### src/rtl/div_share_arbiter_pkg.sv
// Shared types and helpers for the divider-sharing arbiter.
package div_share_arbiter_pkg;

    typedef enum logic [1:0] {
        IDLE  = 2'd0,
        ISSUE = 2'd1,
        BUSY  = 2'd2
    } div_arb_state_t;

    localparam int DEF_DATA_WIDTH = 32;
    localparam int DEF_CLZ_W      = $clog2(DEF_DATA_WIDTH);

    // Width of a requester index; a single requester still needs one bit.
    function automatic int idx_width(input int n);
        return (n > 1) ? $clog2(n) : 1;
    endfunction

endpackage

### src/rtl/div_share_arbiter_picker.sv
// Round-robin priority picker: first set request at or above ptr, wrapping.
module rr_priority_picker
    import div_share_arbiter_pkg::*;
#(
    parameter int N  = 2,
    parameter int IW = idx_width(N)
) (
    input  logic [N-1:0]  req,
    input  logic [IW-1:0] ptr,
    output logic [N-1:0]  grant_onehot,
    output logic [IW-1:0] grant_idx,
    output logic          any
);

    int            pos;
    logic [IW-1:0] idx;

    // Walk the N positions starting at ptr and keep the first requester seen.
    always_comb begin
        grant_onehot = '0;
        grant_idx    = '0;
        any          = 1'b0;
        pos          = 0;
        idx          = '0;
        for (int off = 0; off < N; off++) begin
            pos = (int'(ptr) + off) % N;
            idx = IW'(pos);
            if (!any && req[idx]) begin
                any               = 1'b1;
                grant_idx         = idx;
                grant_onehot[idx] = 1'b1;
            end
        end
    end

endmodule

### src/rtl/div_share_arbiter.sv
// Shares one multi-cycle unsigned divider between NUM_REQ requesters.
// Round-robin grant, ownership held until the divider's done, result
// routed only to the owner unless the owner flushed meanwhile.
module div_share_arbiter
    import div_share_arbiter_pkg::*;
#(
    parameter int NUM_REQ    = 2,
    parameter int DATA_WIDTH = 32,
    parameter int CLZ_W      = $clog2(DATA_WIDTH)
) (
    input  logic                          clk,
    input  logic                          rst,
    input  logic [NUM_REQ-1:0]            req_valid,
    input  logic [NUM_REQ*DATA_WIDTH-1:0] req_dividend,
    input  logic [NUM_REQ*CLZ_W-1:0]      req_dividend_clz,
    input  logic [NUM_REQ*DATA_WIDTH-1:0] req_divisor,
    input  logic [NUM_REQ*CLZ_W-1:0]      req_divisor_clz,
    input  logic [NUM_REQ-1:0]            req_div_by_zero,
    input  logic [NUM_REQ-1:0]            req_flush,
    output logic [NUM_REQ-1:0]            req_accept,
    output logic [NUM_REQ-1:0]            rsp_done,
    output logic [DATA_WIDTH-1:0]         rsp_quotient,
    output logic [DATA_WIDTH-1:0]         rsp_remainder,
    output logic                          div_start,
    output logic [DATA_WIDTH-1:0]         div_dividend,
    output logic [CLZ_W-1:0]              div_dividend_clz,
    output logic [DATA_WIDTH-1:0]         div_divisor,
    output logic [CLZ_W-1:0]              div_divisor_clz,
    output logic                          div_divisor_is_zero,
    input  logic [DATA_WIDTH-1:0]         div_quotient,
    input  logic [DATA_WIDTH-1:0]         div_remainder,
    input  logic                          div_done
);

    localparam int IW = idx_width(NUM_REQ);

    div_arb_state_t       state;
    logic [IW-1:0]        rr_ptr;
    logic [IW-1:0]        owner;
    logic                 discard;

    logic [NUM_REQ-1:0]   eligible;
    logic [NUM_REQ-1:0]   grant_onehot;
    logic [IW-1:0]        grant_idx;
    logic [IW-1:0]        next_ptr;
    logic                 any;
    logic                 owner_flush;

    logic [DATA_WIDTH-1:0] dvd     [NUM_REQ];
    logic [DATA_WIDTH-1:0] dvs     [NUM_REQ];
    logic [CLZ_W-1:0]      dvd_clz [NUM_REQ];
    logic [CLZ_W-1:0]      dvs_clz [NUM_REQ];

    for (genvar i = 0; i < NUM_REQ; i++) begin : g_unpack
        assign dvd[i]     = req_dividend[i*DATA_WIDTH +: DATA_WIDTH];
        assign dvs[i]     = req_divisor[i*DATA_WIDTH +: DATA_WIDTH];
        assign dvd_clz[i] = req_dividend_clz[i*CLZ_W +: CLZ_W];
        assign dvs_clz[i] = req_divisor_clz[i*CLZ_W +: CLZ_W];
    end

    // A requester flushing this cycle must not be granted this cycle.
    assign eligible    = req_valid & ~req_flush;
    assign owner_flush = req_flush[owner];
    assign next_ptr    = (int'(grant_idx) == NUM_REQ - 1) ? '0 : grant_idx + 1'b1;

    rr_priority_picker #(.N(NUM_REQ), .IW(IW)) u_picker (
        .req          (eligible),
        .ptr          (rr_ptr),
        .grant_onehot (grant_onehot),
        .grant_idx    (grant_idx),
        .any          (any)
    );

    // Accept is combinational so the requester sees it in the grant cycle;
    // held low during reset so every output reads zero while rst is high.
    assign req_accept = (state == IDLE && !rst) ? grant_onehot : '0;

    // Arbitration FSM with registered operand, start and response outputs.
    always_ff @(posedge clk or posedge rst) begin
        if (rst) begin
            state               <= IDLE;
            rr_ptr              <= '0;
            owner               <= '0;
            discard             <= 1'b0;
            div_start           <= 1'b0;
            div_dividend        <= '0;
            div_dividend_clz    <= '0;
            div_divisor         <= '0;
            div_divisor_clz     <= '0;
            div_divisor_is_zero <= 1'b0;
            rsp_done            <= '0;
            rsp_quotient        <= '0;
            rsp_remainder       <= '0;
        end else begin
            div_start <= 1'b0;
            rsp_done  <= '0;
            case (state)
                IDLE: begin
                    if (any) begin
                        div_dividend        <= dvd[grant_idx];
                        div_dividend_clz    <= dvd_clz[grant_idx];
                        div_divisor         <= dvs[grant_idx];
                        div_divisor_clz     <= dvs_clz[grant_idx];
                        div_divisor_is_zero <= req_div_by_zero[grant_idx];
                        owner               <= grant_idx;
                        discard             <= 1'b0;
                        rr_ptr              <= next_ptr;
                        div_start           <= 1'b1;
                        state               <= ISSUE;
                    end
                end
                ISSUE: begin
                    if (owner_flush) discard <= 1'b1;
                    state <= BUSY;
                end
                BUSY: begin
                    if (owner_flush) discard <= 1'b1;
                    if (div_done) begin
                        // A flush landing on the done cycle still kills the response.
                        if (!discard && !owner_flush) begin
                            rsp_done[owner] <= 1'b1;
                            rsp_quotient    <= div_quotient;
                            rsp_remainder   <= div_remainder;
                        end
                        state <= IDLE;
                    end
                end
                default: state <= IDLE;
            endcase
        end
    end

    // A done while issuing means the divider finished something it was never
    // started on. A done in IDLE is tolerated: it follows a mid-op reset.
    a_no_done_in_issue: assert property (@(posedge clk) disable iff (rst)
        !(div_done && state == ISSUE));

endmodule

### config.mk
export PLATFORM = ihp-sg13g2
export DESIGN_NAME = div_share_arbiter
export DESIGN_NICKNAME = d
export VERILOG_FILES = /design/src/rtl/div_share_arbiter_pkg.sv /design/src/rtl/div_share_arbiter_picker.sv /design/src/rtl/div_share_arbiter.sv
export SDC_FILE = /design/constraint.sdc
export NUM_CORES = 1
export LEC_CHECK = 0
export ABC_AREA = 1
export BUFFER_PORTS_ARGS = -buffer_cell sg13g2_buf_2
export CORE_MARGIN = 25
export CORE_UTILIZATION = 50
export CTS_BUF_LIST = sg13g2_buf_4
export DETAILED_ROUTE_END_ITERATION = 6
export GPL_TIMING_DRIVEN = 0
export MAX_ROUTING_LAYER = Metal4
export PLACE_DENSITY = 0.95
export SYNTH_ARGS = -nofsm -noshare
export SYNTH_HDL_FRONTEND = slang
export SYNTH_SLANG_ARGS = --single-unit
### constraint.sdc
create_clock -name clk -period 5.3 [get_ports clk]
set_input_delay 1.06 -clock clk [delete_from_list [all_inputs] [get_ports clk]]
set_output_delay 1.06 -clock clk [all_outputs]
set_load 0.01 [all_outputs]
* Word-level counts from Yosys, hierarchy flattened
Cells that the tools add are included.
** Storage, ports and cells
- Bits in registers :: 147
** Operators by class
- Add/sub/neg operators :: 2
- Magnitude comparators :: 8
- Eq/ne operators :: 5
- Mux-type cells :: 45
- Bitwise logic cells :: 4
- Reduce and logical (&&, ||, !) cells :: 17
** Operator list (number)
- $mux W32 :: 6
- $mux W5 :: 6
- $mux W1 :: 20
- $mux W2 :: 8
- $lt A1 B2 Y1 const B :: 4
- $logic_and A1 B1 Y1 :: 6
- $pmux W2 S3 :: 1
- $reduce_and A3 Y1 :: 2
- $logic_not A1 Y1 :: 4
- $ne A2 B2 Y1 const B :: 2
- $reduce_and A2 Y1 :: 2
- $demux W1 S1 :: 3
- $ge A1 B1 Y1 const B :: 3
- $add A1 B1 Y1 const B :: 2
- $and A2 B2 Y2 :: 1
- $eq A2 B1 Y1 const B :: 1
- $eq A2 B2 Y1 const B :: 1
- $ge A2 B2 Y1 const B :: 1
- $logic_not A2 Y1 :: 1
- $ne A2 B1 Y1 const B :: 1
- $not A1 Y2 :: 1
- $not A2 Y2 :: 1
- $or A2 B2 Y2 :: 1
- $pmux W1 S2 :: 1
- 2 further kinds :: 2

* Longest topological paths before layout
Gate-level depths: netlist of run 1.
- Word-level depth :: 12
- Gate-level depth with buffers :: 9
- Depth with buffers taken out :: 6

* Modules after synthesis
From an unflattened synthesis of run 1, not the netlist that was laid out.
** Unflattened totals
- Cells, all modules :: 888
- Area, all modules :: 13156.2 um^2
** Modules (own cells, without submodules)
- div_share_arbiter :: instances 1, cells each 881, area each 13094.5 um^2, sequential area each 7201.4 um^2
- rr_priority_picker :: instances 1, cells each 7, area each 61.7 um^2, sequential area each 0.0 um^2

* Worst setup path before layout of run 1
OpenSTA, ideal clock, no wires.
- Path kind :: input-to-output
- From :: in req_flush[1]
- To :: out req_accept[0]
- Arrival :: 1.612 ns
- Required time :: 4.240 ns
- Slack :: 2.628 ns
- Stages on the path :: 7
- Path buffers :: 3
- Cells stage by stage :: inv_1 nand3_1 buf_2 buf_2 buf_2 nand2_1 nor2_1
** Between the ends
- Word-level cells in the longest chain between the ends :: 9
- Elaborated cells between the ends (all ways) :: 13
** RTL lines
- start: declaration :: RTL line div_share_arbiter.sv:19 : input logic [NUM_REQ-1:0] req_flush,
- $not A2 Y2 (*) :: RTL line div_share_arbiter.sv:62 : assign eligible = req_valid & ~req_flush;
- $and A2 B2 Y2 (*) :: RTL line div_share_arbiter.sv:62
- $mux W1 (implied by the code) (2 in a row) :: RTL line div_share_arbiter_picker.sv:28 : if (!any && req[idx]) begin
- $mux W1 :: RTL line div_share_arbiter_picker.sv:28
- $logic_not A1 Y1 :: RTL line div_share_arbiter_picker.sv:28
- $logic_and A1 B1 Y1 :: RTL line div_share_arbiter_picker.sv:28
- $mux W2 (*) :: RTL line div_share_arbiter_picker.sv:28
- $mux W2 (*) :: RTL line div_share_arbiter.sv:76 : assign req_accept = (state == IDLE && !rst) ? grant_onehot : '0;
- end: declaration :: RTL line div_share_arbiter.sv:20 : output logic [NUM_REQ-1:0] req_accept,
Mark *: on every way between the ends. The rest lies on a longest branch, timed or not. The select of a mux whose other input is x is not followed.

* Worst setup path after layout of run 1
Same ends and word-level chain as after synthesis.

==> impl_results.md, run 1 <==
* Status: complete, but fails checks
* Violations in the final reports: max-fanout violations
* Pwr/cell area at approximately 250 mW/mm²
* Setup Buffers After CTS at 0
* Number of max-fanout violations in the final report at 1
* RSZ-0062 raised after global routing: false
* Kind of capture point of the worst setup path: output pin
* Pin count of the biggest net entering global routing at 17
* Maximum resistive drop on vdd at 0.00378 V
* Skew final at about 0.012 ns
* I/O pin cnt at 365
* Via count at 7741
* Worst slew margin relative to its limit at 87.2%
* Well tap count at 0
* Share of final-layout standard cells stronger than drive strength 1 at 37.0%
* Worst slew pin tran at 0.321 ns
* Switch Pwr at between 1000 and 1500 µW
* Core occupancy in the finished layout at 70.9%
* First-pass GRT wire length at 61600 µm
* Width of the die at 209 µm
* # fillers at 1138
* Initial antenna violation count at 0
* Placeable core region at 0.0245 mm²
* Area post-placement at 0.0166 mm²
* Seq pwr share at a little under three fifths
* Die span in y at 209 µm
* Cell chain of the critical path: buf_2, inv_1, nand3_1, buf_2, buf_2, buf_1, buf_2, buf_1, nand2_1, nor2_1, buf_2
* CP max-delay cell: sg13g2_buf_1
* Detailed router's first-iteration violation count at 581
* Endpoint arrival time on the critical path at ~2.3 ns
* Buffer cell driving the clock tree root: sg13g2_buf_4
* Die Outline Area at between 0.04 and 0.05 mm²
* Global route overflow at 0
* Power share of the clock group at 14.7%
* Number of detailed-route iterations in the first pass at 4
* Cell seen most often among critical-path stages: sg13g2_buf_2
* Total Negative Setup Slacks at 0 ns
* Number of antenna cells inserted at 0
* Number of input and output port buffers inserted at 364
* Setup violators final at 0
* Antenna-violating nets left at 0
* Synthesis warning total at 1
* Average wire length per cell after detail routing at 33.5 µm
* Avg Inst Size Synth at 16.8 µm²
* Post-route design area at 0.0174 mm²
* Data required time at the worst endpoint at 4.24 ns
* Area growth from synthesis to layout at 37.8%
* Capture endpoint of the worst hold path: rsp_quotient[25]
* Max H-tree Level at 5
* Hold crit path type: reg2reg
* Number of buffers on the longest clock path at 3
* CTS-repair resized insts at 0
* Total detailed-routing wirelength at 42800 µm
* Flip-flop and latch count after synthesis at 147
* End of the worst register-to-register path: div_dividend[0]
* Internal power component at 3110 µW
* Number of CTS-inserted buffers at 49
* Reg-to-reg slack, setup at 3.77 ns
* Clock slew at the register clock pins of the worst setup and hold paths at 0.04 ns
* Total Power at 4300 µW
* Final critical-path required period at 3.33 ns
* Hold-critical path depth at 2
* Number of unique standard cell types used by synthesis at 17
* Highest cell delay on the worst timing path at roughly 0.17 ns
* Max Clock Freq at about 0.3 GHz
* Startpoint class of the critical path: input pin
* Crit path setup slack, layout at 1.97 ns
* Detailed-route DRC error count at 0
* Final Max Tran Viols at 0
* Sinks on the clock net at 147
* Final Hold Fails at 0
* Post-Place Setup Slack at between 1.5 and 2 ns
* Combined area of the multi-input logic cells at between 0.004 and 0.005 mm²
* Start point of the worst min-delay path: rsp_quotient[25]
* Switching part of the total at 27.7%
* Final Cycle Share at between 60% and 70%
* Number of standard-cell rows in the floorplan at 41
* Combinational fraction of design power at 30.0%
* Cells after Synth at around 750
* Worst reg2reg path depth at 9
* CTS tree: built
* Syn nets at ~980
* Post-synthesis instance area at 0.0126 mm²
* Source of the worst register-to-register timing path: state[1]
* Critical path class: in2out
* Pleak at between 0.5 and 0.6 µW
* Clock latency on the worst-skew pair at around 0.39 ns
* Share of synthesized area occupied by flip-flops and latches at 57.0%
* Final net count at between 1000 and 1500
* Last weighted congestion value of the routability-driven placer at 0.796
* Via count of the first global-routing pass at between 7000 and 8000
* Max-cap violations at 0
* Detailed-route vias per instance at slightly above 6
* Half-perimeter wire length of the detailed placement result at 36000 µm
* Biggest fanout along the worst timing path at 8
* Total global-route track usage at about 17%
* Cts hold-fix bufs at 0
* Seq. cell area at between 0.007 and 0.008 mm²
* Effective utilization at floorplan at ~50%
[worst max-delay path: cells and delay by family]
| family | cells | cell delay (ns) |
|---|---|---|
| AND/OR/NAND/NOR | 3 | 0.29 |
| buffers and inverters | 8 | 0.92 |
[logic make-up (layout without fill, tap and decap cells)]
group	Yosys count	in the layout	synth area share, %
buffers and inverters	83	605	7.30
flip-flops	147	147	57.0
AO/OA/AOI/OAI	5	5	0.359
AND/OR/NAND/NOR	519	519	35.3
[routing by layer]
| metal | routed length, µm | track usage, % |
|---|---|---|
| Metal5 | 0 | - |
| Metal2 | 20200 | 29.2 |
| Metal3 | 20700 | 21.5 |
| Metal4 | 1790 | 0.187 |
[synth_stat cells]
master | instances | area share [%]
sg13g2_buf_4 | 12 | 1.4
sg13g2_nand2_2 | 2 | 0.17
sg13g2_inv_1 | 9 | 0.39
sg13g2_buf_8 | 12 | 2.2
sg13g2_and2_1 | 1 | 0.072
sg13g2_nand3_1 | 366 | 26
sg13g2_buf_1 | 20 | 1.1
sg13g2_and3_1 | 1 | 0.10
sg13g2_nor2b_1 | 1 | 0.072
sg13g2_nor2_1 | 5 | 0.29
sg13g2_o21ai_1 | 5 | 0.36
sg13g2_inv_2 | 1 | 0.057
sg13g2_nor3_2 | 1 | 0.13
sg13g2_dfrbpq_1 | 147 | 57
sg13g2_buf_2 | 29 | 2.1
sg13g2_nor2_2 | 2 | 0.17
sg13g2_nand2_1 | 140 | 8.0
[area by class of cell]
class	instances	area share, %
Sequential cell	147	41.4
Multi-Input combinational cell	524	25.9
Timing Repair Buffer	460	23.0
Buffer	73	4.97
Clock buffer	49	4.08
Clock inverter	13	0.406
Inverter	10	0.323
[state kept, by name, summed over array words and instances, names as in the netlist, 2 cells and up]
name,flops
div_dividend_clz,5
div_divisor,32
rsp_remainder,32
state,2
div_divisor_clz,5
rsp_done,2
div_dividend,32
rsp_quotient,32
[placed cells by master (no fill, tap or decap), drive strengths merged]
master | netlist | routed
and2 | 1 | 1
and3 | 1 | 1
buf | 73 | 582
dfrbpq | 147 | 147
inv | 10 | 23
nand2 | 142 | 142
nand3 | 366 | 366
nor2 | 7 | 7
nor2b | 1 | 1
nor3 | 1 | 1
o21ai | 5 | 5
[how the worst max path moves through the flow]
stage	startpoint	to	slack, ns	depth (start not counted)
final	req_flush[1]	req_accept[0]	1.97	11
after global routing	req_flush[1]	req_accept[0]	1.89	11
after CTS	req_flush[1]	req_accept[0]	1.98	11
after detailed placement	req_flush[1]	req_accept[0]	1.99	11
after global placement	rst	rsp_remainder[28]	0.55	2
after floorplan	rst	discard	1.53	1
[power groups by stage]
stage	sequential, µW	combinational (µW)	clock, µW
after detailed placement	2390	1280	0
after global routing	2410	1400	690
after CTS	2370	1290	636
after floorplan	2470	480	0
final	2380	1290	633
after global placement	2380	1190	0
[metrics by stage]
stage	cells	hold WS (ns)
2_1_floorplan	754	0.278
3_3_place_gp	1118	0.274
3_5_place_dp	1214	0.278
4_1_cts	1276	0.289
5_1_grt	1276	0.297
6_report	1276	0.287
Power figures use the tool's default switching activity.
==> inputs of run 2 (changes only) <==
--- a/config.mk
+++ b/config.mk
@@ -8,12 +8,12 @@
 export ABC_AREA = 1
 export BUFFER_PORTS_ARGS = -buffer_cell sg13g2_buf_2
 export CORE_MARGIN = 25
-export CORE_UTILIZATION = 50
+export CORE_UTILIZATION = 44
 export CTS_BUF_LIST = sg13g2_buf_4
 export DETAILED_ROUTE_END_ITERATION = 6
 export GPL_TIMING_DRIVEN = 0
 export MAX_ROUTING_LAYER = Metal4
-export PLACE_DENSITY = 0.95
+export PLACE_DENSITY = 0.91
 export SYNTH_ARGS = -nofsm -noshare
 export SYNTH_HDL_FRONTEND = slang
 export SYNTH_SLANG_ARGS = --single-unit
==> constraint.sdc (replaced) <==
create_clock -name clk -period 2.7 [get_ports clk]
set_input_delay 0.54 -clock clk [delete_from_list [all_inputs] [get_ports clk]]
set_output_delay 0.54 -clock clk [all_outputs]
set_load 0.01 [all_outputs]
==> impl_results.md, run 2 (synthesis gave the netlist of run 1 again) <==
* Status: complete, but fails checks (unchanged)
* Violations in the final reports: max-fanout violations (unchanged)
* Worst slew pin tran at 0.327 ns (was 0.321 ns)
* Post-Place Setup Slack at 0.346 ns (was 1.99 ns)
* Kind of capture point of the worst setup path: output pin (unchanged)
* Capture endpoint of the worst hold path: rsp_remainder[0] (was rsp_quotient[25])
* Final critical-path required period at 2.38 ns
* Pwr/cell area at 486 mW/mm² (was 247 mW/mm²)
* Number of input and output port buffers inserted at 364 (unchanged)
* Area growth from synthesis to layout at 37.9% (was 37.8%)
* End of the worst register-to-register path: div_dividend[8] (was div_dividend[0])
* Detailed router's first-iteration violation count at 461 (was 581)
* CTS tree: built (unchanged)
* Die Outline Area at 0.0482 mm² (was 0.0437 mm²)
* Final Max Tran Viols at 0 (unchanged)
* Max H-tree Level at 5 (unchanged)
* Maximum resistive drop on vdd at 0.00748 V (was 0.00378 V)
* CP max-delay cell: sg13g2_buf_1 (unchanged)
* Placeable core region at 0.0281 mm² (was 0.0245 mm²)
* Sinks on the clock net at 147 (unchanged)
* Hold-critical path depth at 2 (unchanged)
* Crit path setup slack, layout at 0.323 ns (was 1.97 ns)
* Biggest fanout along the worst timing path at 8 (unchanged)
* Last weighted congestion value of the routability-driven placer at 0.818 (was 0.796)
* Average wire length per cell after detail routing at 33.8 µm (was 33.5 µm)
* Setup Buffers After CTS at 0 (unchanged)
* Highest cell delay on the worst timing path at 0.22 ns (was 0.17 ns)
* Clock latency on the worst-skew pair at 0.40 ns (was 0.39 ns)
* Endpoint arrival time on the critical path at 1.84 ns (was 2.27 ns)
* Source of the worst register-to-register timing path: state[1] (unchanged)
* Bufs and invs on worst path at 8 (unchanged)
* Total Power at 8470 µW (was 4300 µW)
* Worst reg2reg path depth at 9 (unchanged)
* First-pass GRT wire length at 61000 µm (was 61600 µm)
* Antenna-violating nets left at 0 (unchanged)
* Max Clock Freq at 0.421 GHz
* I/O pin cnt at 365 (unchanged)
* Cell seen most often among critical-path stages: sg13g2_buf_2 (unchanged)
* Number of antenna cells inserted at 0 (unchanged)
* Total global-route track usage at 16.0% (was 17.3%)
* Startpoint class of the critical path: input pin (unchanged)
* Number of max-fanout violations in the final report at 1 (unchanged)
* Final Cycle Share at between 80% and 90%
* Top library cells by usage in the layout, fill and taps aside: sg13g2_buf_2, sg13g2_nand3_1, sg13g2_dfrbpq_1 (unchanged)
* Pin count of the biggest net entering global routing at 17 (unchanged)
* Via count of the first global-routing pass at 7775 (was 7798)
* Cell family with the largest share of critical-path delay: buffers and inverters (unchanged)
* Skew final at 0.0144 ns (was 0.0118 ns)
* Share of final-layout standard cells stronger than drive strength 1 at 37.1% (was 37.0%)
* Cts hold-fix bufs at 0 (unchanged)
* CTS-repair resized insts at 0 (unchanged)
* Seq. cell area at 0.00720 mm² (unchanged)
* Setup violators final at 0 (unchanged)
* RSZ-0062 raised after global routing: false (unchanged)
* Worst slew margin relative to its limit at 87.0% (was 87.2%)
* Effective utilization at floorplan at 45.0% (was 51.5%)
* Detailed-route DRC error count at 0 (unchanged)
* Global route overflow at 0 (unchanged)
* Reg-to-reg slack, setup at 1.17 ns (was 3.77 ns)
* Die span in y at 219 µm (was 209 µm)
* Clock slew at the register clock pins of the worst setup and hold paths at 0.04 ns (about the same)
* Number of detailed-route iterations in the first pass at 5 (was 4)
* Buffer cell driving the clock tree root: sg13g2_buf_4 (unchanged)
* Number of standard-cell rows in the floorplan at 44 (was 41)
* Via count at 7594 (was 7741)
* Instance count after placement with tap cells included at 1214 (unchanged)
* Max-cap violations at 0 (unchanged)
* Number of buffers on the longest clock path at 3 (unchanged)
* # fillers at 1474 (was 1138)
* Pleak at 0.783 µW (was 0.578 µW)
* Detailed-route vias per instance at 5.95 (was 6.07)
* Total detailed-routing wirelength at 43100 µm (was 42800 µm)
* Final Hold Fails at 0 (unchanged)
* Start point of the worst min-delay path: rsp_remainder[0] (was rsp_quotient[25])
* Most frequent standard cell in the layout excluding fill and tap cells: sg13g2_buf_2 (unchanged)
* Final net count at 1486 (unchanged)
* Combined area of the multi-input logic cells at 0.00451 mm² (unchanged)
* Core occupancy in the finished layout at 62.0% (was 70.9%)
* Critical path depth at 11 (unchanged)
* Non-filler cells, final at 1276 (unchanged)
* Initial antenna violation count at 0 (unchanged)
* Total Negative Setup Slacks at 0 ns (unchanged)
* Well tap count at 0 (unchanged)
* Critical path class: in2out (unchanged)
* Width of the die at 219 µm (was 209 µm)
* Half-perimeter wire length of the detailed placement result at 35900 µm (was 36000 µm)
* Cell chain of the critical path: buf_2, inv_1, nand3_1, buf_2, buf_2, buf_1, buf_2, buf_1, nand2_1, nor2_1, buf_2 (unchanged)
* Number of CTS-inserted buffers at 49 (unchanged)
* Data required time at the worst endpoint at 2.16 ns (was 4.24 ns)
* Hold crit path type: reg2reg (unchanged)
[run 2: cell count changes in the layout (fill, tap and decap cells not counted)]
| cell | delta |
|---|---|
| sg13g2_inv_1 | -1 |
| sg13g2_inv_2 | +1 |
[run 2: metrics by stage]
step | hold WS (ns) | instance area (µm²)
CTS | 0.273 | 17400
floorplan | 0.278 | 12600
detailed placement | 0.276 | 16600
finish | 0.290 | 17400
global route | 0.247 | 17400
global placement | 0.273 | 15900
[run 2: where the power goes]
part	internal (µW)	switching (µW)	total (µW)
Combinational	1110	1420	2530
Clock	677	600	1280
Sequential	4320	335	4660
Total	6110	2360	8470
[run 2: worst reg2reg max path, delay by kind of cell, from the launching register on]
kind / cells / stage delay (ns)
flip-flops: 1 / 0.20
AND/OR/NAND/NOR: 4 / 0.42
buffers and inverters: 5 / 0.77
[run 2: layout make-up]
cell class / instances / share of cell area, %
inverter: 10 / 0.333
sequential: 147 / 41.4
buffer: 73 / 4.97
multi-input combinational: 524 / 25.9
clock buffer: 49 / 4.08
clock inverter: 13 / 0.406
timing repair buffer: 460 / 23.0
[run 2: layer usage]
layer   wire length [µm]  vias up  GRT usage [%]
Metal1                 -     3762              -
Metal2             20500     3556           27.0
Metal3             21100      276           19.8
Metal4              1510        0          0.110
Metal5                 0        -              -
[run 2: how the worst max path moves through the flow]
| stage | from | to | slack, ns |
|---|---|---|---|
| after CTS | req_flush[1] | req_accept[0] | 0.34 |
| final | req_flush[1] | req_accept[0] | 0.32 |
| after global placement | rst | rsp_remainder[25] | 0.08 |
| after global routing | req_flush[1] | req_accept[0] | 0.23 |
| after floorplan | rst | discard | 0.67 |
| after detailed placement | req_flush[1] | req_accept[0] | 0.35 |
